The PDK used here is ASAP7 with modified .lib files: the timing, capacitance and power values were changed, while the .lef, .gds and wire RC files are unchanged. All results below are for the modified .lib, and differ from what the original PDK gives.

`src/rtl/vga_pkg.sv`:
```
// Shared VGA 640x480@60 timing defaults and coordinate width for the sync generator.
package vga_pkg;
   localparam int   VGA_H_ACTIVE = 640;
   localparam int   VGA_H_FP     = 16;
   localparam int   VGA_H_SYNC   = 96;
   localparam int   VGA_H_BP     = 48;
   localparam int   VGA_V_ACTIVE = 480;
   localparam int   VGA_V_FP     = 10;
   localparam int   VGA_V_SYNC   = 2;
   localparam int   VGA_V_BP     = 33;
   localparam int   VGA_H_TOTAL  = VGA_H_ACTIVE + VGA_H_FP + VGA_H_SYNC + VGA_H_BP;
   localparam int   VGA_V_TOTAL  = VGA_V_ACTIVE + VGA_V_FP + VGA_V_SYNC + VGA_V_BP;
   localparam int   COORD_W      = 10;
   localparam logic VGA_SYNC_POL = 1'b0;
endpackage

```
`src/rtl/vga_sync_gen_pix_tick_gen.sv`:
```
// Turns the divided 25 MHz clock, sampled as data on clk, into a one-clk pixel tick.
module pix_tick_gen (
   input  logic clk,
   input  logic rst,
   input  logic clk_25M,
   output logic pix_tick
);
   logic clk_25M_d, clk_25M_q;

   always_comb clk_25M_d = clk_25M;

   always_ff @(posedge clk or negedge rst) begin
      if (!rst) clk_25M_q <= 1'b0;
      else      clk_25M_q <= clk_25M_d;
   end

   // gated by rst so no tick escapes while the block is held in reset
   assign pix_tick = rst & clk_25M & ~clk_25M_q;
endmodule

```
`src/rtl/vga_sync_gen.sv`:
```
// VGA sync generator: h/v counters advanced on pix_tick, decode registered one pixel late.
import vga_pkg::*;

module vga_sync_gen #(
   parameter int   H_ACTIVE = VGA_H_ACTIVE,
   parameter int   H_FP     = VGA_H_FP,
   parameter int   H_SYNC   = VGA_H_SYNC,
   parameter int   H_BP     = VGA_H_BP,
   parameter int   V_ACTIVE = VGA_V_ACTIVE,
   parameter int   V_FP     = VGA_V_FP,
   parameter int   V_SYNC   = VGA_V_SYNC,
   parameter int   V_BP     = VGA_V_BP,
   parameter logic SYNC_POL = VGA_SYNC_POL
) (
   input  logic               clk,
   input  logic               rst,
   input  logic               clk_25M,
   output logic               pix_tick,
   output logic               hsync,
   output logic               vsync,
   output logic               video_on,
   output logic [COORD_W-1:0] x,
   output logic [COORD_W-1:0] y,
   output logic               frame_start
);
   localparam int H_TOTAL = H_ACTIVE + H_FP + H_SYNC + H_BP;
   localparam int V_TOTAL = V_ACTIVE + V_FP + V_SYNC + V_BP;
   localparam logic [COORD_W-1:0] H_LAST   = COORD_W'(H_TOTAL - 1);
   localparam logic [COORD_W-1:0] V_LAST   = COORD_W'(V_TOTAL - 1);
   localparam logic [COORD_W-1:0] H_ACT    = COORD_W'(H_ACTIVE);
   localparam logic [COORD_W-1:0] V_ACT    = COORD_W'(V_ACTIVE);
   localparam logic [COORD_W-1:0] HS_START = COORD_W'(H_ACTIVE + H_FP);
   localparam logic [COORD_W-1:0] HS_END   = COORD_W'(H_ACTIVE + H_FP + H_SYNC);
   localparam logic [COORD_W-1:0] VS_START = COORD_W'(V_ACTIVE + V_FP);
   localparam logic [COORD_W-1:0] VS_END   = COORD_W'(V_ACTIVE + V_FP + V_SYNC);

   logic [COORD_W-1:0] h_cnt_d, h_cnt_q, v_cnt_d, v_cnt_q;
   logic [COORD_W-1:0] x_d, x_q, y_d, y_q;
   logic hsync_d, hsync_q, vsync_d, vsync_q;
   logic video_on_d, video_on_q, frame_start_d, frame_start_q;
   logic vis;

   pix_tick_gen u_pix_tick_gen (
      .clk      (clk),
      .rst      (rst),
      .clk_25M  (clk_25M),
      .pix_tick (pix_tick)
   );

   always_comb begin
      h_cnt_d       = h_cnt_q;
      v_cnt_d       = v_cnt_q;
      hsync_d       = hsync_q;
      vsync_d       = vsync_q;
      video_on_d    = video_on_q;
      frame_start_d = frame_start_q;
      x_d           = x_q;
      y_d           = y_q;
      vis           = (h_cnt_q < H_ACT) && (v_cnt_q < V_ACT);
      if (pix_tick) begin
         h_cnt_d = (h_cnt_q == H_LAST) ? '0 : h_cnt_q + 1'b1;
         if (h_cnt_q == H_LAST)
            v_cnt_d = (v_cnt_q == V_LAST) ? '0 : v_cnt_q + 1'b1;
         // decode the pre-tick position so every output lags the counters by one pixel
         hsync_d       = (h_cnt_q >= HS_START && h_cnt_q < HS_END) ? SYNC_POL : ~SYNC_POL;
         vsync_d       = (v_cnt_q >= VS_START && v_cnt_q < VS_END) ? SYNC_POL : ~SYNC_POL;
         video_on_d    = vis;
         frame_start_d = (h_cnt_q == '0) && (v_cnt_q == '0);
         x_d           = vis ? h_cnt_q : '0;
         y_d           = vis ? v_cnt_q : '0;
      end
   end

   always_ff @(posedge clk or negedge rst) begin
      if (!rst) begin
         h_cnt_q       <= '0;
         v_cnt_q       <= '0;
         hsync_q       <= ~SYNC_POL;
         vsync_q       <= ~SYNC_POL;
         video_on_q    <= 1'b0;
         frame_start_q <= 1'b0;
         x_q           <= '0;
         y_q           <= '0;
      end else begin
         h_cnt_q       <= h_cnt_d;
         v_cnt_q       <= v_cnt_d;
         hsync_q       <= hsync_d;
         vsync_q       <= vsync_d;
         video_on_q    <= video_on_d;
         frame_start_q <= frame_start_d;
         x_q           <= x_d;
         y_q           <= y_d;
      end
   end

   assign hsync       = hsync_q;
   assign vsync       = vsync_q;
   assign video_on    = video_on_q;
   assign frame_start = frame_start_q;
   assign x           = x_q;
   assign y           = y_q;
endmodule

```
`config.mk`:
```
export PLATFORM = asap7
export DESIGN_NAME = vga_sync_gen
export DESIGN_NICKNAME = d
export VERILOG_FILES = /design/src/rtl/vga_pkg.sv /design/src/rtl/vga_sync_gen_pix_tick_gen.sv /design/src/rtl/vga_sync_gen.sv
export SDC_FILE = /design/constraint.sdc
export NUM_CORES = 1
export LEC_CHECK = 0
export BUFFER_PORTS_ARGS = -buffer_cell BUFx2_ASAP7_75t_R
export CELL_PAD_IN_SITES_DETAIL_PLACEMENT = 1
export CELL_PAD_IN_SITES_GLOBAL_PLACEMENT = 2
export CORE_UTILIZATION = 40
export CORNER = TC
export DETAILED_ROUTE_END_ITERATION = 16
export PLACE_DENSITY_LB_ADDON = 0.1
export SLEW_MARGIN = 20
export SYNTH_ARGS = -nofsm -noshare
export SYNTH_HDL_FRONTEND = slang
export SYNTH_SLANG_ARGS = --single-unit
export TC_NLDM_LIB_FILES = /design/modified/asap7sc7p5t_AO_RVT_TT_nldm_211120.lib /design/modified/asap7sc7p5t_INVBUF_RVT_TT_nldm_220122.lib /design/modified/asap7sc7p5t_OA_RVT_TT_nldm_211120.lib /design/modified/asap7sc7p5t_SIMPLE_RVT_TT_nldm_211120.lib /design/modified/asap7sc7p5t_SEQ_RVT_TT_nldm_220123.lib
```
`constraint.sdc`:
```
# times in ps, capacitances in fF
create_clock -name clk -period 435 [get_ports clk]
set_clock_uncertainty 5 [all_clocks]
set_input_delay 87 -clock clk [delete_from_list [all_inputs] [get_ports clk]]
set_output_delay 87 -clock clk [all_outputs]
set_load 2 [all_outputs]
```
`asap7_excerpts/config.mk`:
```
# From asap7/config.mk (excerpt)
# A value set with ?= is a default, which the design's own settings replace.
export DONT_USE_CELLS          = *x1p*_ASAP7* *xp*_ASAP7*
export DONT_USE_CELLS          += SDF* ICG*
export IO_PLACER_H             ?= M4
export IO_PLACER_V             ?= M5
export PLACE_DENSITY ?= 0.60
export MIN_ROUTING_LAYER       ?= M2
export MIN_CLK_ROUTING_LAYER   ?= M4
export MAX_ROUTING_LAYER       ?= M7
```
`asap7_excerpts/tech.lef`:
```
# From asap7/lef/asap7_tech_1x_201209.lef (excerpt)
LAYER M2
  TYPE ROUTING ;
  DIRECTION HORIZONTAL ;
  WIDTH 0.018 ;
  PITCH 0.045 0.036 ;
END M2
LAYER M3
  TYPE ROUTING ;
  DIRECTION VERTICAL ;
  PITCH 0.036 ;
  WIDTH 0.018 ;
END M3
LAYER M4
  TYPE ROUTING ;
  DIRECTION HORIZONTAL ;
  PITCH 0.048 ;
  WIDTH 0.024 ;
END M4
LAYER M5
  TYPE ROUTING ;
  DIRECTION VERTICAL ;
  PITCH 0.048 ;
  WIDTH 0.024 ;
END M5
LAYER M6
  TYPE ROUTING ;
  DIRECTION HORIZONTAL ;
  PITCH 0.064 ;
  WIDTH 0.032 ;
END M6
LAYER M7
  TYPE ROUTING ;
  DIRECTION VERTICAL ;
  PITCH 0.064 ;
  WIDTH 0.032 ;
  TYPE ROUTING ;
  DIRECTION VERTICAL ;
END M7
# From asap7/lef/asap7sc7p5t_28_R_1x_220121a.lef (excerpt)
SITE asap7sc7p5t
  CLASS CORE ;
  SIZE 0.054 BY 0.270 ;
END asap7sc7p5t
```
`asap7_excerpts/setRC.tcl`:
```
# From asap7/setRC.tcl (excerpt)
# Resistance in kohm and capacitance in fF, per um of wire. Final timing uses extracted values instead.
set_layer_rc -layer M2 -resistance 4.62311E-02 -capacitance 1.84542E-01
set_layer_rc -layer M3 -resistance 3.63251E-02 -capacitance 1.53955E-01
set_layer_rc -layer M4 -resistance 2.03083E-02 -capacitance 1.89434E-01
set_layer_rc -layer M5 -resistance 1.93005E-02 -capacitance 1.71593E-01
set_layer_rc -layer M6 -resistance 1.18619E-02 -capacitance 1.76146E-01
set_layer_rc -layer M7 -resistance 1.25311E-02 -capacitance 1.47030E-01
set_wire_rc -signal -resistance 3.23151E-02 -capacitance 1.73323E-01
set_wire_rc -clock -resistance 5.13971E-02 -capacitance 1.44549E-01
```
`asap7_excerpts/modified/cells.lib`:
```
/* modified .lib (not the original values) */
/* An excerpt, not the whole library; the values are the modified ones that the flow read. Cells:
   for some kinds of gate, the type with the most total area after synthesis. It also covers part of
   the worst setup path after synthesis. Delay tables are given for some arcs of that path, cut to
   the rows and columns near its slews and loads. Where several tables fit an arc's edges, the
   slowest sets its delay; tables that set no delay on this path are left out. The other tables are
   samples, cut to their first index points. All files have the units and conditions of the first.
   Everything else is left out. */
/* /design/modified/asap7sc7p5t_AO_RVT_TT_nldm_211120.lib (modified) */
library (asap7sc7p5t_AO_RVT_TT_nldm_211120) {
  delay_model : table_lookup;
  capacitive_load_unit (1,ff);
  leakage_power_unit : "1pW";
  time_unit : "1ps";
  voltage_unit : "1V";
  nom_voltage : 0.7;
  lu_table_template (delay_template_7x7_x1) {
    variable_1 : input_net_transition;
    variable_2 : total_output_net_capacitance;
  }
  cell (AO32x1_ASAP7_75t_R) {
    area : 0.11664;
    leakage_power () {
      value : 65.4214;
    }
    pin (Y) {
      direction : output;
      function : "(A1 * A2 * A3) + (B1 * B2)";
      timing () {
        related_pin : "A1";
        timing_sense : positive_unate;
        timing_type : combinational;
        cell_rise (delay_template_7x7_x1) {
          index_1 ("5, 10, 20");
          index_2 ("0.72, 1.44");
          values ( \
            "35.7578, 41.6883", \
            "37.8475, 43.8648", \
            "42.8053, 48.8066" \
          );
        }
      }
    }
    pin (A1) {
      direction : input;
      capacitance : 0.396895;
    }
    pin (A2) {
      direction : input;
      capacitance : 0.329329;
    }
    pin (A3) {
      direction : input;
      capacitance : 0.367608;
    }
    pin (B1) {
      direction : input;
      capacitance : 0.35001;
    }
    pin (B2) {
      direction : input;
      capacitance : 0.316895;
    }
  }
}
/* /design/modified/asap7sc7p5t_INVBUF_RVT_TT_nldm_220122.lib (modified) */
library (asap7sc7p5t_INVBUF_RVT_TT_nldm_211120) {
  lu_table_template (delay_template_7x7_x1) {
    variable_1 : input_net_transition;
    variable_2 : total_output_net_capacitance;
  }
  power_lut_template (power_template_7x7_x1) {
    variable_1 : input_transition_time;
    variable_2 : total_output_net_capacitance;
  }
  cell (BUFx2_ASAP7_75t_R) {
    area : 0.0729;
    leakage_power () {
      value : 66.8487;
    }
    pin (Y) {
      direction : output;
      function : "A";
      internal_power () {
        related_pin : "A";
        rise_power (power_template_7x7_x1) {
          index_1 ("5, 10");
          index_2 ("1.44, 2.88, 5.76");
          values ( \
            "0.265903, 0.278619, 0.290102", \
            "0.260326, 0.271987, 0.28499" \
          );
        }
      }
    }
    pin (A) {
      direction : input;
      capacitance : 0.518251;
    }
  }
  cell (BUFx6f_ASAP7_75t_R) {
    area : 0.1458;
    pin (Y) {
      direction : output;
      function : "A";
      timing () {
        related_pin : "A";
        timing_sense : positive_unate;
        timing_type : combinational;
        cell_fall (delay_template_7x7_x1) {
          index_1 ("10, 20, 40");
          index_2 ("2.88, 5.76");
          values ( \
            "18.3932, 20.7336", \
            "22.1108, 24.4181", \
            "28.3646, 30.7864" \
          );
        }
      }
    }
    pin (A) {
      direction : input;
      capacitance : 1.16678;
    }
  }
  cell (INVx1_ASAP7_75t_R) {
    area : 0.04374;
    leakage_power () {
      value : 28.6489;
    }
    pin (Y) {
      direction : output;
      function : "!A";
      timing () {
        related_pin : "A";
        timing_sense : negative_unate;
        timing_type : combinational;
        cell_rise (delay_template_7x7_x1) {
          index_1 ("5, 10");
          index_2 ("0.72, 1.44, 2.88");
          values ( \
            "7.94322, 11.3174, 17.9118", \
            "10.0043, 13.3583, 19.9098" \
          );
        }
      }
      internal_power () {
        related_pin : "A";
        rise_power (power_template_7x7_x1) {
          index_1 ("5, 10");
          index_2 ("0.72, 1.44, 2.88");
          values ( \
            "0.196953, 0.202106, 0.205588", \
            "0.188304, 0.193166, 0.194654" \
          );
        }
      }
    }
    pin (A) {
      direction : input;
      capacitance : 0.489743;
    }
  }
}
/* /design/modified/asap7sc7p5t_OA_RVT_TT_nldm_211120.lib (modified) */
library (asap7sc7p5t_OA_RVT_TT_nldm_211120) {
  lu_table_template (delay_template_7x7_x1) {
    variable_1 : input_net_transition;
    variable_2 : total_output_net_capacitance;
  }
  cell (OA211x2_ASAP7_75t_R) {
    area : 0.11664;
    pin (Y) {
      direction : output;
      function : "(A1 * B * C) + (A2 * B * C)";
      timing () {
        related_pin : "B";
        timing_sense : positive_unate;
        timing_type : combinational;
        when : "(A1 * A2 * C)";
        cell_fall (delay_template_7x7_x1) {
          index_1 ("10, 20, 40");
          index_2 ("1.44, 2.88");
          values ( \
            "53.4113, 59.2732", \
            "58.1969, 64.0305", \
            "69.2053, 74.9618" \
          );
        }
      }
    }
    pin (A1) {
      direction : input;
      capacitance : 0.42464;
    }
    pin (A2) {
      direction : input;
      capacitance : 0.44971;
    }
    pin (B) {
      direction : input;
      capacitance : 0.342616;
    }
    pin (C) {
      direction : input;
      capacitance : 0.351875;
    }
  }
  cell (OAI22x1_ASAP7_75t_R) {
    area : 0.1458;
    leakage_power () {
      value : 102.048;
    }
    pin (Y) {
      direction : output;
      function : "(!A1 * !A2) + (!B1 * !B2)";
    }
    pin (A1) {
      direction : input;
      capacitance : 0.931135;
    }
    pin (A2) {
      direction : input;
      capacitance : 1.05113;
    }
    pin (B1) {
      direction : input;
      capacitance : 0.851511;
    }
    pin (B2) {
      direction : input;
      capacitance : 0.975957;
    }
  }
}
/* /design/modified/asap7sc7p5t_SIMPLE_RVT_TT_nldm_211120.lib (modified) */
library (asap7sc7p5t_SIMPLE_RVT_TT_nldm_211120) {
  lu_table_template (delay_template_7x7_x1) {
    variable_1 : input_net_transition;
    variable_2 : total_output_net_capacitance;
  }
  cell (AND3x1_ASAP7_75t_R) {
    area : 0.08748;
    leakage_power () {
      value : 47.3572;
    }
    pin (Y) {
      direction : output;
      function : "(A * B * C)";
      timing () {
        related_pin : "A";
        timing_sense : positive_unate;
        timing_type : combinational;
        cell_rise (delay_template_7x7_x1) {
          index_1 ("5, 10, 20");
          index_2 ("0.72, 1.44");
          values ( \
            "27.16, 31.8501", \
            "28.7668, 33.5156", \
            "32.3207, 36.933" \
          );
        }
      }
    }
    pin (A) {
      direction : input;
      capacitance : 0.424624;
    }
    pin (B) {
      direction : input;
      capacitance : 0.398171;
    }
    pin (C) {
      direction : input;
      capacitance : 0.397649;
    }
  }
  cell (NAND3x1_ASAP7_75t_R) {
    area : 0.16038;
    leakage_power () {
      value : 58.493;
    }
    pin (Y) {
      direction : output;
      function : "(!A) + (!B) + (!C)";
      timing () {
        related_pin : "A";
        timing_sense : negative_unate;
        timing_type : combinational;
        cell_rise (delay_template_7x7_x1) {
          index_1 ("5, 10");
          index_2 ("0.72, 1.44, 2.88");
          values ( \
            "13.1215, 17.4312, 25.468", \
            "15.3337, 19.668, 27.7267" \
          );
        }
      }
    }
    pin (A) {
      direction : input;
      capacitance : 1.29358;
    }
    pin (B) {
      direction : input;
      capacitance : 1.26033;
    }
    pin (C) {
      direction : input;
      capacitance : 1.208;
    }
  }
  cell (NOR2x1_ASAP7_75t_R) {
    area : 0.08748;
    leakage_power () {
      value : 36.9283;
    }
    pin (Y) {
      direction : output;
      function : "(!A * !B)";
      timing () {
        related_pin : "A";
        timing_sense : negative_unate;
        timing_type : combinational;
        cell_rise (delay_template_7x7_x1) {
          index_1 ("5, 10");
          index_2 ("0.72, 1.44, 2.88");
          values ( \
            "9.21118, 11.9957, 17.4812", \
            "10.7035, 13.51, 19.024" \
          );
        }
      }
    }
    pin (A) {
      direction : input;
      capacitance : 0.700952;
    }
    pin (B) {
      direction : input;
      capacitance : 0.712026;
    }
  }
  cell (OR2x2_ASAP7_75t_R) {
    area : 0.08748;
    pin (Y) {
      direction : output;
      function : "(A) + (B)";
      timing () {
        related_pin : "B";
        timing_sense : positive_unate;
        timing_type : combinational;
        cell_fall (delay_template_7x7_x1) {
          index_1 ("40, 80");
          index_2 ("1.44, 2.88");
          values ( \
            "54.5564, 60.2567", \
            "68.3142, 74.269" \
          );
        }
      }
    }
    pin (A) {
      direction : input;
      capacitance : 0.486448;
    }
    pin (B) {
      direction : input;
      capacitance : 0.499933;
    }
  }
  cell (OR3x1_ASAP7_75t_R) {
    area : 0.08748;
    leakage_power () {
      value : 55.3204;
    }
    pin (Y) {
      direction : output;
      function : "(A) + (B) + (C)";
    }
    pin (A) {
      direction : input;
      capacitance : 0.567849;
    }
    pin (B) {
      direction : input;
      capacitance : 0.53094;
    }
    pin (C) {
      direction : input;
      capacitance : 0.531214;
    }
  }
  cell (OR5x1_ASAP7_75t_R) {
    area : 0.11664;
    pin (Y) {
      direction : output;
      function : "(A) + (B) + (C) + (D) + (E)";
      timing () {
        related_pin : "C";
        timing_sense : positive_unate;
        timing_type : combinational;
        cell_fall (delay_template_7x7_x1) {
          index_1 ("40, 80, 160");
          index_2 ("0.72, 1.44");
          values ( \
            "82.0367, 89.5169", \
            "92.4978, 100.21", \
            "108.019, 116.073" \
          );
        }
      }
      timing () {
        related_pin : "D";
        timing_sense : positive_unate;
        timing_type : combinational;
        cell_fall (delay_template_7x7_x1) {
          index_1 ("10, 20");
          index_2 ("1.44, 2.88, 5.76");
          values ( \
            "82.6061, 94.5025, 113.979", \
            "85.8911, 97.8285, 117.276" \
          );
        }
      }
    }
    pin (A) {
      direction : input;
      capacitance : 0.495995;
    }
    pin (B) {
      direction : input;
      capacitance : 0.45088;
    }
    pin (C) {
      direction : input;
      capacitance : 0.449286;
    }
    pin (D) {
      direction : input;
      capacitance : 0.449891;
    }
    pin (E) {
      direction : input;
      capacitance : 0.485706;
    }
  }
  cell (TIEHIx1_ASAP7_75t_R) {
    area : 0.04374;
    leakage_power () {
      value : 0.63132;
    }
    pin (H) {
      direction : output;
      function : "1";
    }
  }
  cell (XOR2x2_ASAP7_75t_R) {
    area : 0.16038;
    leakage_power () {
      value : 129.219;
    }
    pin (Y) {
      direction : output;
      function : "(A * !B) + (!A * B)";
      timing () {
        related_pin : "A";
        timing_sense : positive_unate;
        timing_type : combinational;
        when : "!B";
        cell_rise (delay_template_7x7_x1) {
          index_1 ("5, 10, 20");
          index_2 ("1.44, 2.88");
          values ( \
            "30.4605, 35.6264", \
            "32.0556, 37.218", \
            "35.0133, 40.1517" \
          );
        }
      }
    }
    pin (A) {
      direction : input;
      capacitance : 0.764295;
    }
    pin (B) {
      direction : input;
      capacitance : 0.806786;
    }
  }
}
/* /design/modified/asap7sc7p5t_SEQ_RVT_TT_nldm_220123.lib (modified) */
library (asap7sc7p5t_SEQ_RVT_TT_nldm_220123) {
  lu_table_template (delay_template_7x7) {
    variable_1 : input_net_transition;
    variable_2 : total_output_net_capacitance;
  }
  power_lut_template (passive_power_template_7x1) {
    variable_1 : input_transition_time;
  }
  cell (DFFASRHQNx1_ASAP7_75t_R) {
    area : 0.37908;
    leakage_power () {
      value : 158.705;
    }
    pin (QN) {
      direction : output;
      function : "IQN";
      timing () {
        related_pin : "CLK";
        timing_sense : non_unate;
        timing_type : rising_edge;
        cell_fall (delay_template_7x7) {
          index_1 ("5, 10");
          index_2 ("2.88, 5.76");
          values ( \
            "71.2491, 85.484", \
            "73.0821, 87.317" \
          );
        }
      }
    }
    pin (CLK) {
      direction : input;
      capacitance : 0.356432;
      internal_power () {
        when : "(!D * !RESETN * !SETN * !QN)";
        rise_power (passive_power_template_7x1) {
          index_1 ("5, 10");
          values ( \
            "0.250993, 0.248262" \
          );
        }
      }
    }
    pin (D) {
      direction : input;
      capacitance : 0.432493;
    }
    pin (RESETN) {
      direction : input;
      capacitance : 0.569638;
    }
    pin (SETN) {
      direction : input;
      capacitance : 0.831176;
    }
    ff (IQN,IQNN) {
      clear : "!SETN";
      clocked_on : "CLK";
      next_state : "!D";
      preset : "!RESETN";
    }
  }
}
```
# results with the modified .lib
* After elaboration in Yosys (flattened, before gate mapping)
Index checks and enable logic that the tools add are counted.
** Storage, ports and cells
- Register bits :: 45
- Input port bits :: 3
** Operators by class
- Add/subtract/negate cells :: 2
- Magnitude comparators :: 6
- Eq/ne operators :: 2
- Multiplexer cells :: 6
- Bitwise operators :: 3
- Reductions and logical operators :: 7
** Operators by type and width (count)
- $mux W10 :: 4
- $add A10 B1 Y10 const B :: 2
- $eq A10 B10 Y1 const B :: 2
- $logic_not A10 Y1 :: 2
- $lt A10 B10 Y1 const B :: 2
- $lt A10 B9 Y1 const B :: 2
- $ge A10 B10 Y1 const B :: 1
- $ge A10 B9 Y1 const B :: 1
- $logic_and A1 B1 Y1 :: 4
- $and A1 B1 Y1 :: 2
- $mux W1 :: 2
- $reduce_and A2 Y1 :: 1
- $not A1 Y1 :: 1

* Logic depth before layout (Yosys ltp)
- Word-level depth :: 3
- Mapped depth :: 7

* Hierarchy
From an unflattened synthesis, not the netlist that was laid out.
** Unflattened totals
- Cells, all modules :: 207
- Area total of the unflattened synthesis :: 31.784 µm²
** By module, submodules not included
- vga_sync_gen :: times used 1, cells an instance 203, area an instance 31.187 µm², seq. area each 16.300 µm²
- pix_tick_gen :: times used 1, cells an instance 4, area an instance 0.598 µm², seq. area each 0.379 µm²

* Worst setup path before layout
OpenSTA, ideal clock, no wires.
- Path type :: register to register
- Start :: reg h_cnt_q[8]
- End :: reg v_cnt_q[9]
- Arrival time :: 394.7 ps
- Setup slack :: 27.3 ps
- Cell stages (with the launch flop) :: 6
- Path buffers :: 1
- Period minus slack after synthesis :: 407.7 ps
- Cell sequence :: DFFASRHQNx1 > OR2x2 > OR5x1 > OR5x1 > OA211x2 > BUFx6f
** On the way
- Longest elaborated chain between the ends :: 2
** Ends and longest elaborated chain
- start: declaration :: RTL line vga_sync_gen.sv:37 : logic [COORD_W-1:0] h_cnt_d, h_cnt_q, v_cnt_d, v_cnt_q;
- start signal: assignment :: RTL line vga_sync_gen.sv:85 : h_cnt_q <= h_cnt_d;
- $eq A10 B10 Y1 :: RTL line vga_sync_gen.sv:62 : if (h_cnt_q == H_LAST)
- $reduce_and A2 Y1 (no line)
- end signal: assignment :: RTL line vga_sync_gen.sv:86 : v_cnt_q <= v_cnt_d;
- end: declaration :: RTL line vga_sync_gen.sv:37
Every way passes these cells.
A chain may end at the register's enable or synchronous reset.

* Final worst setup path
- Start :: reg h_cnt_q[4]
- End :: reg v_cnt_q[7]
The elaborated chain is that of the path after synthesis.

* Cells and area after synthesis, for the excerpt's cell types
** Instances and area
- DFFASRHQNx1 :: count 44, area 16.680 µm²
- BUFx2 :: count 21, area 1.531 µm²
- INVx1 :: count 35, area 1.531 µm²
- OAI22x1 :: count 10, area 1.458 µm²
- XOR2x2 :: count 7, area 1.123 µm²
- AO32x1 :: count 9, area 1.050 µm²
- AND3x1 :: count 10, area 0.875 µm²
- OR3x1 :: count 10, area 0.875 µm²
- OR5x1 :: count 5, area 0.583 µm²
- NOR2x1 :: count 4, area 0.350 µm²
- NAND3x1 :: count 2, area 0.321 µm²
- OA211x2 :: count 2, area 0.233 µm²
- OR2x2 :: count 2, area 0.175 µm²
- BUFx6f :: count 1, area 0.146 µm²
- TIEHIx1 :: count 1, area 0.044 µm²
- types not in the excerpt (16) :: count 44, area 4.855 µm²
- all cells :: count 207, area 31.828 µm²

* Slew, load and delay along the worst setup path after synthesis
OpenSTA, ideal clock, no wires.
** Launch
- Path type :: register to register
- Clock arrival at the launching flip-flop :: 0.0 ps
** Arc by arc
- DFFASRHQNx1 :: timing arc CLK->QN, edge in and out rise->fall, input slew 0.0 ps, fanout 7, load 4.07 fF, arc delay 75.3 ps
- OR2x2 :: timing arc B->Y, edge in and out fall->fall, input slew 48.5 ps, fanout 2, load 0.98 fF, arc delay 55.6 ps
- OR5x1 :: timing arc D->Y, edge in and out fall->fall, input slew 17.9 ps, fanout 7, load 3.56 fF, arc delay 101.7 ps
- OR5x1 :: timing arc C->Y, edge in and out fall->fall, input slew 59.0 ps, fanout 1, load 0.34 fF, arc delay 83.0 ps
- OA211x2 :: timing arc B->Y, edge in and out fall->fall, input slew 22.7 ps, fanout 1, load 1.17 fF, arc delay 58.6 ps
- BUFx6f :: timing arc A->Y, edge in and out fall->fall, input slew 21.3 ps, fanout 1, load 0.43 fF, arc delay 20.5 ps
** End of the path
- Arrival time :: 394.7 ps
- Data required time :: 422.0 ps
- Setup slack :: 27.3 ps

# results with the modified .lib
==> results.yml <==
logic_synthesis:
  synth_cells: 207
  netlist.area_leader.share: 0.524
  ys.warnings.count: 1
  part_of_the_yosys_area_used_for_sequential_elements: 0.524
  synth_area_leader_cell: "DFFASRHQNx1"
  synth_cell_types: 31
  synthesis_stage_register_bit_count: 44
  syn_avg_cell_area_sq_um: 0.154
  synthesis.area_sq_um: 31.8
  synth.top_cells.by_area: "DFFASRHQNx1 52%, BUFx2 4.8%, INVx1 4.8%, OAI22x1 4.6%, XOR2x2 3.5%"
worst_setup_path:
  endpoint_kind: "flip-flop"
  cp_max_fo: 8
  worst_ep_required_time_ps: 467
  worst_ep_arrival_time_ps: 447
  r2r_slack_ps: 20
  timing.critical_path.from_type: "flip-flop"
  origin_of_the_worst_setup_path: "h_cnt_q[4]$_DFFE_PN0P_"
  timing.rr.start: "h_cnt_q[4]$_DFFE_PN0P_"
  worstSetupPathType: "flip-flop to flip-flop"
place:
  hpwl_um: 438
  place.detailed.instances: 330
  place_congestion: 0.548
  dpl-instance-area_sq_um: 36.8
  worst_slack_placed_ps: 25.3
  placement.io_buffers: 26
clocking:
  tritoncts.num_buffers: 5
  postCtsSetupBuffers: 0
  post_cts_hold_buffer_count: 0
  cts_sink_count: 44
  cts_resized: 0
  clock_tree.buffer_depth: 2
  root_buffer: "BUFx2"
  clock_latency_ps: 54
  cts.htree.levels: 2
  cts_tree: "done"
  clkSlewWorstSetupHoldPaths_ps: 33
timing:
  worstMarginPinSlew_ps: 158
  finalWorstPathRequiredPeriod_ps: 415
  setup_slack_ps: 19.6
  rsz0062_at_grt: "false"
  setup_total_negative_slack_ps: 0
  timing.max_slew.rel_slack: 0.507
  report.final.slew_viol_count: 0
  final_min_period_over_clock_period: 0.955
  setup-violations-final: 0
  fmax_ghz: 2.41
  number_of_hold_slack_violations_in_the_final_timing_report: 0
finish:
  area_growth_syn_to_layout_pct: 17.4
  layoutNonFillerInstCount: 337
  post-route-cell-area_sq_um: 37.4
  fin_nets: 276
  final_layout_size_suffix_gt1_frac: 0.245
  highest_count_cells_in_the_layout_ignoring_fill_and_taps: "44 x DFFASRHQNx1, 44 x TIEHIx1, 36 x INVx1"
  diodes: 0
route:
  first_iteration_detailed_routing_drc_count: 50
  routed_wirelength_normalized_by_instance_count_um: 1.75
  route.antenna.remaining_nets: 0
  drt_drc_violations_left: 0
  finalWirelength_um: 590
  route.vias.total: 2099
  detail_route.first_pass.iterations: 3
  routed_via_density: 6.23
global_route:
  overflow: 0
  groute.layer.m3.usage: 0.122
  grt.total_usage: 0.0615
  grt_pass1_wl_um: 942
  use_m2: 0.140
  grt_most_used_layer: "M2"
  via_count_of_the_first_global_routing_pass: 1918
  grt.m4_usage: 0.0213
  grt_start_max_net_pins: 45
die:
  floorplan.io_pins: 28
  rows: 32
  fp.dieW_um: 10.9
  floorplan.core_area_sq_um: 76.5
  die_h_um: 10.9
  initial_core_util: 0.416
  die_area_sq_um: 119
power:
  p_leak_nw: 14.0
  p_total_w: 0.000254
  p_per_area_nw_per_um2: 6790
  peakVddDrop_mv: 1.63
flow_run:
  maxCapViolCount: 0
run_status:
  run_status: "completed"
worst_hold_path:
  hold_path.startpoint: "clk_25M"
  hold_path.class: "primary input to flip-flop"
==> power breakdown <==
group	internal (W)	total [W]	leakage [nW]	switching, W
clock network	0.0000250	0.0000558	0.248	0.0000307
registers	0.0000972	0.000106	3.94	0.00000873
logic	0.0000507	0.0000922	9.84	0.0000415
total	0.000173	0.000254	14.0	0.0000809
==> synthesized netlist by cell type <==
master	n
AND2x2	3
AND3x1	10
AND4x1	6
AND5x1	3
AO21x1	5
AO31x2	1
AO32x1	9
AOI21x1	1
BUFx2	21
BUFx3	1
BUFx6f	1
DFFASRHQNx1	44
INVx1	35
NAND2x1	3
NAND3x1	2
NOR2x1	4
NOR3x1	1
OA211x2	2
OA21x2	1
OA22x2	1
OAI21x1	5
OAI22x1	10
OR2x2	2
OR3x1	10
OR3x2	1
OR4x1	7
OR5x1	5
TIEHIx1	1
TIELOx1	1
XNOR2x2	4
XOR2x2	7
==> worst paths after layout <==
path                                                           end  depth (start not counted)
worst max-delay path                        v_cnt_q[7]$_DFFE_PN0P_                          4
worst max register to register              v_cnt_q[7]$_DFFE_PN0P_                          4
max in group asynchronous                        hsync$_DFFE_PN1P_                          2
worst min-delay path            u_pix_tick_gen.clk_25M_q$_DFF_PN0_                          1
min in group asynchronous                         x[7]$_DFFE_PN0P_                          2
worst min register to register                    x[3]$_DFFE_PN0P_                          1
==> through the flow <==
step	util	hold slack (ps)
after floorplan	-	53.7
after global placement	0.482	58.2
after detailed placement	0.482	58.8
after CTS	0.488	24.8
after global routing	0.488	22.2
final	0.488	27.2
==> layer usage <==
| metal | routed length (um) | up-vias |
|---|---|---|
| M1 | - | 787 |
| M4 | 39 | 13 |
| M3 | 285 | 96 |
| M7 | 0 | - |
| M5 | 14 | 0 |
| M2 | 250 | 1203 |
| M6 | 0 | 0 |
==> layout make-up <==
class	instances	area, sq um
fill	514	39.1
sequential	44	16.7
multi-input combinational	103	11.8
timing repair buffer	39	3.03
tie	45	1.97
tap	64	1.87
inverter	35	1.53
clock buffer	6	0.481
clock inverter	1	0.0437
==> worst max-delay path, cell delays in order (launching register included) <==
cell,delay [ps]
DFFASRHQNx1,69
OR4x1,83
OR3x1,92
OR5x1,95
XOR2x2,52
==> kinds of logic (layout without fill, tap and decap cells) <==
family                    count (synthesis)  count (layout)  synth area share
DFF                                      44              44             0.524
buffers and inverters                    58              81             0.104
xor gates and xnor gates                 11              11            0.0554
AOI/OAI and AO/OA                        35              35             0.137
other                                     2              45           0.00275
and+or+nand+nor                          57              57             0.177
==> state kept, by name, summed over array words and instances (netlist names) <==
name                      cells
frame_start                   1
vsync                         1
hsync                         1
u_pix_tick_gen.clk_25M_q      1
h_cnt_q                      10
video_on                      1
x                            10
v_cnt_q                      10
y                             9
Note: power is estimated with default switching activity, not from simulation.
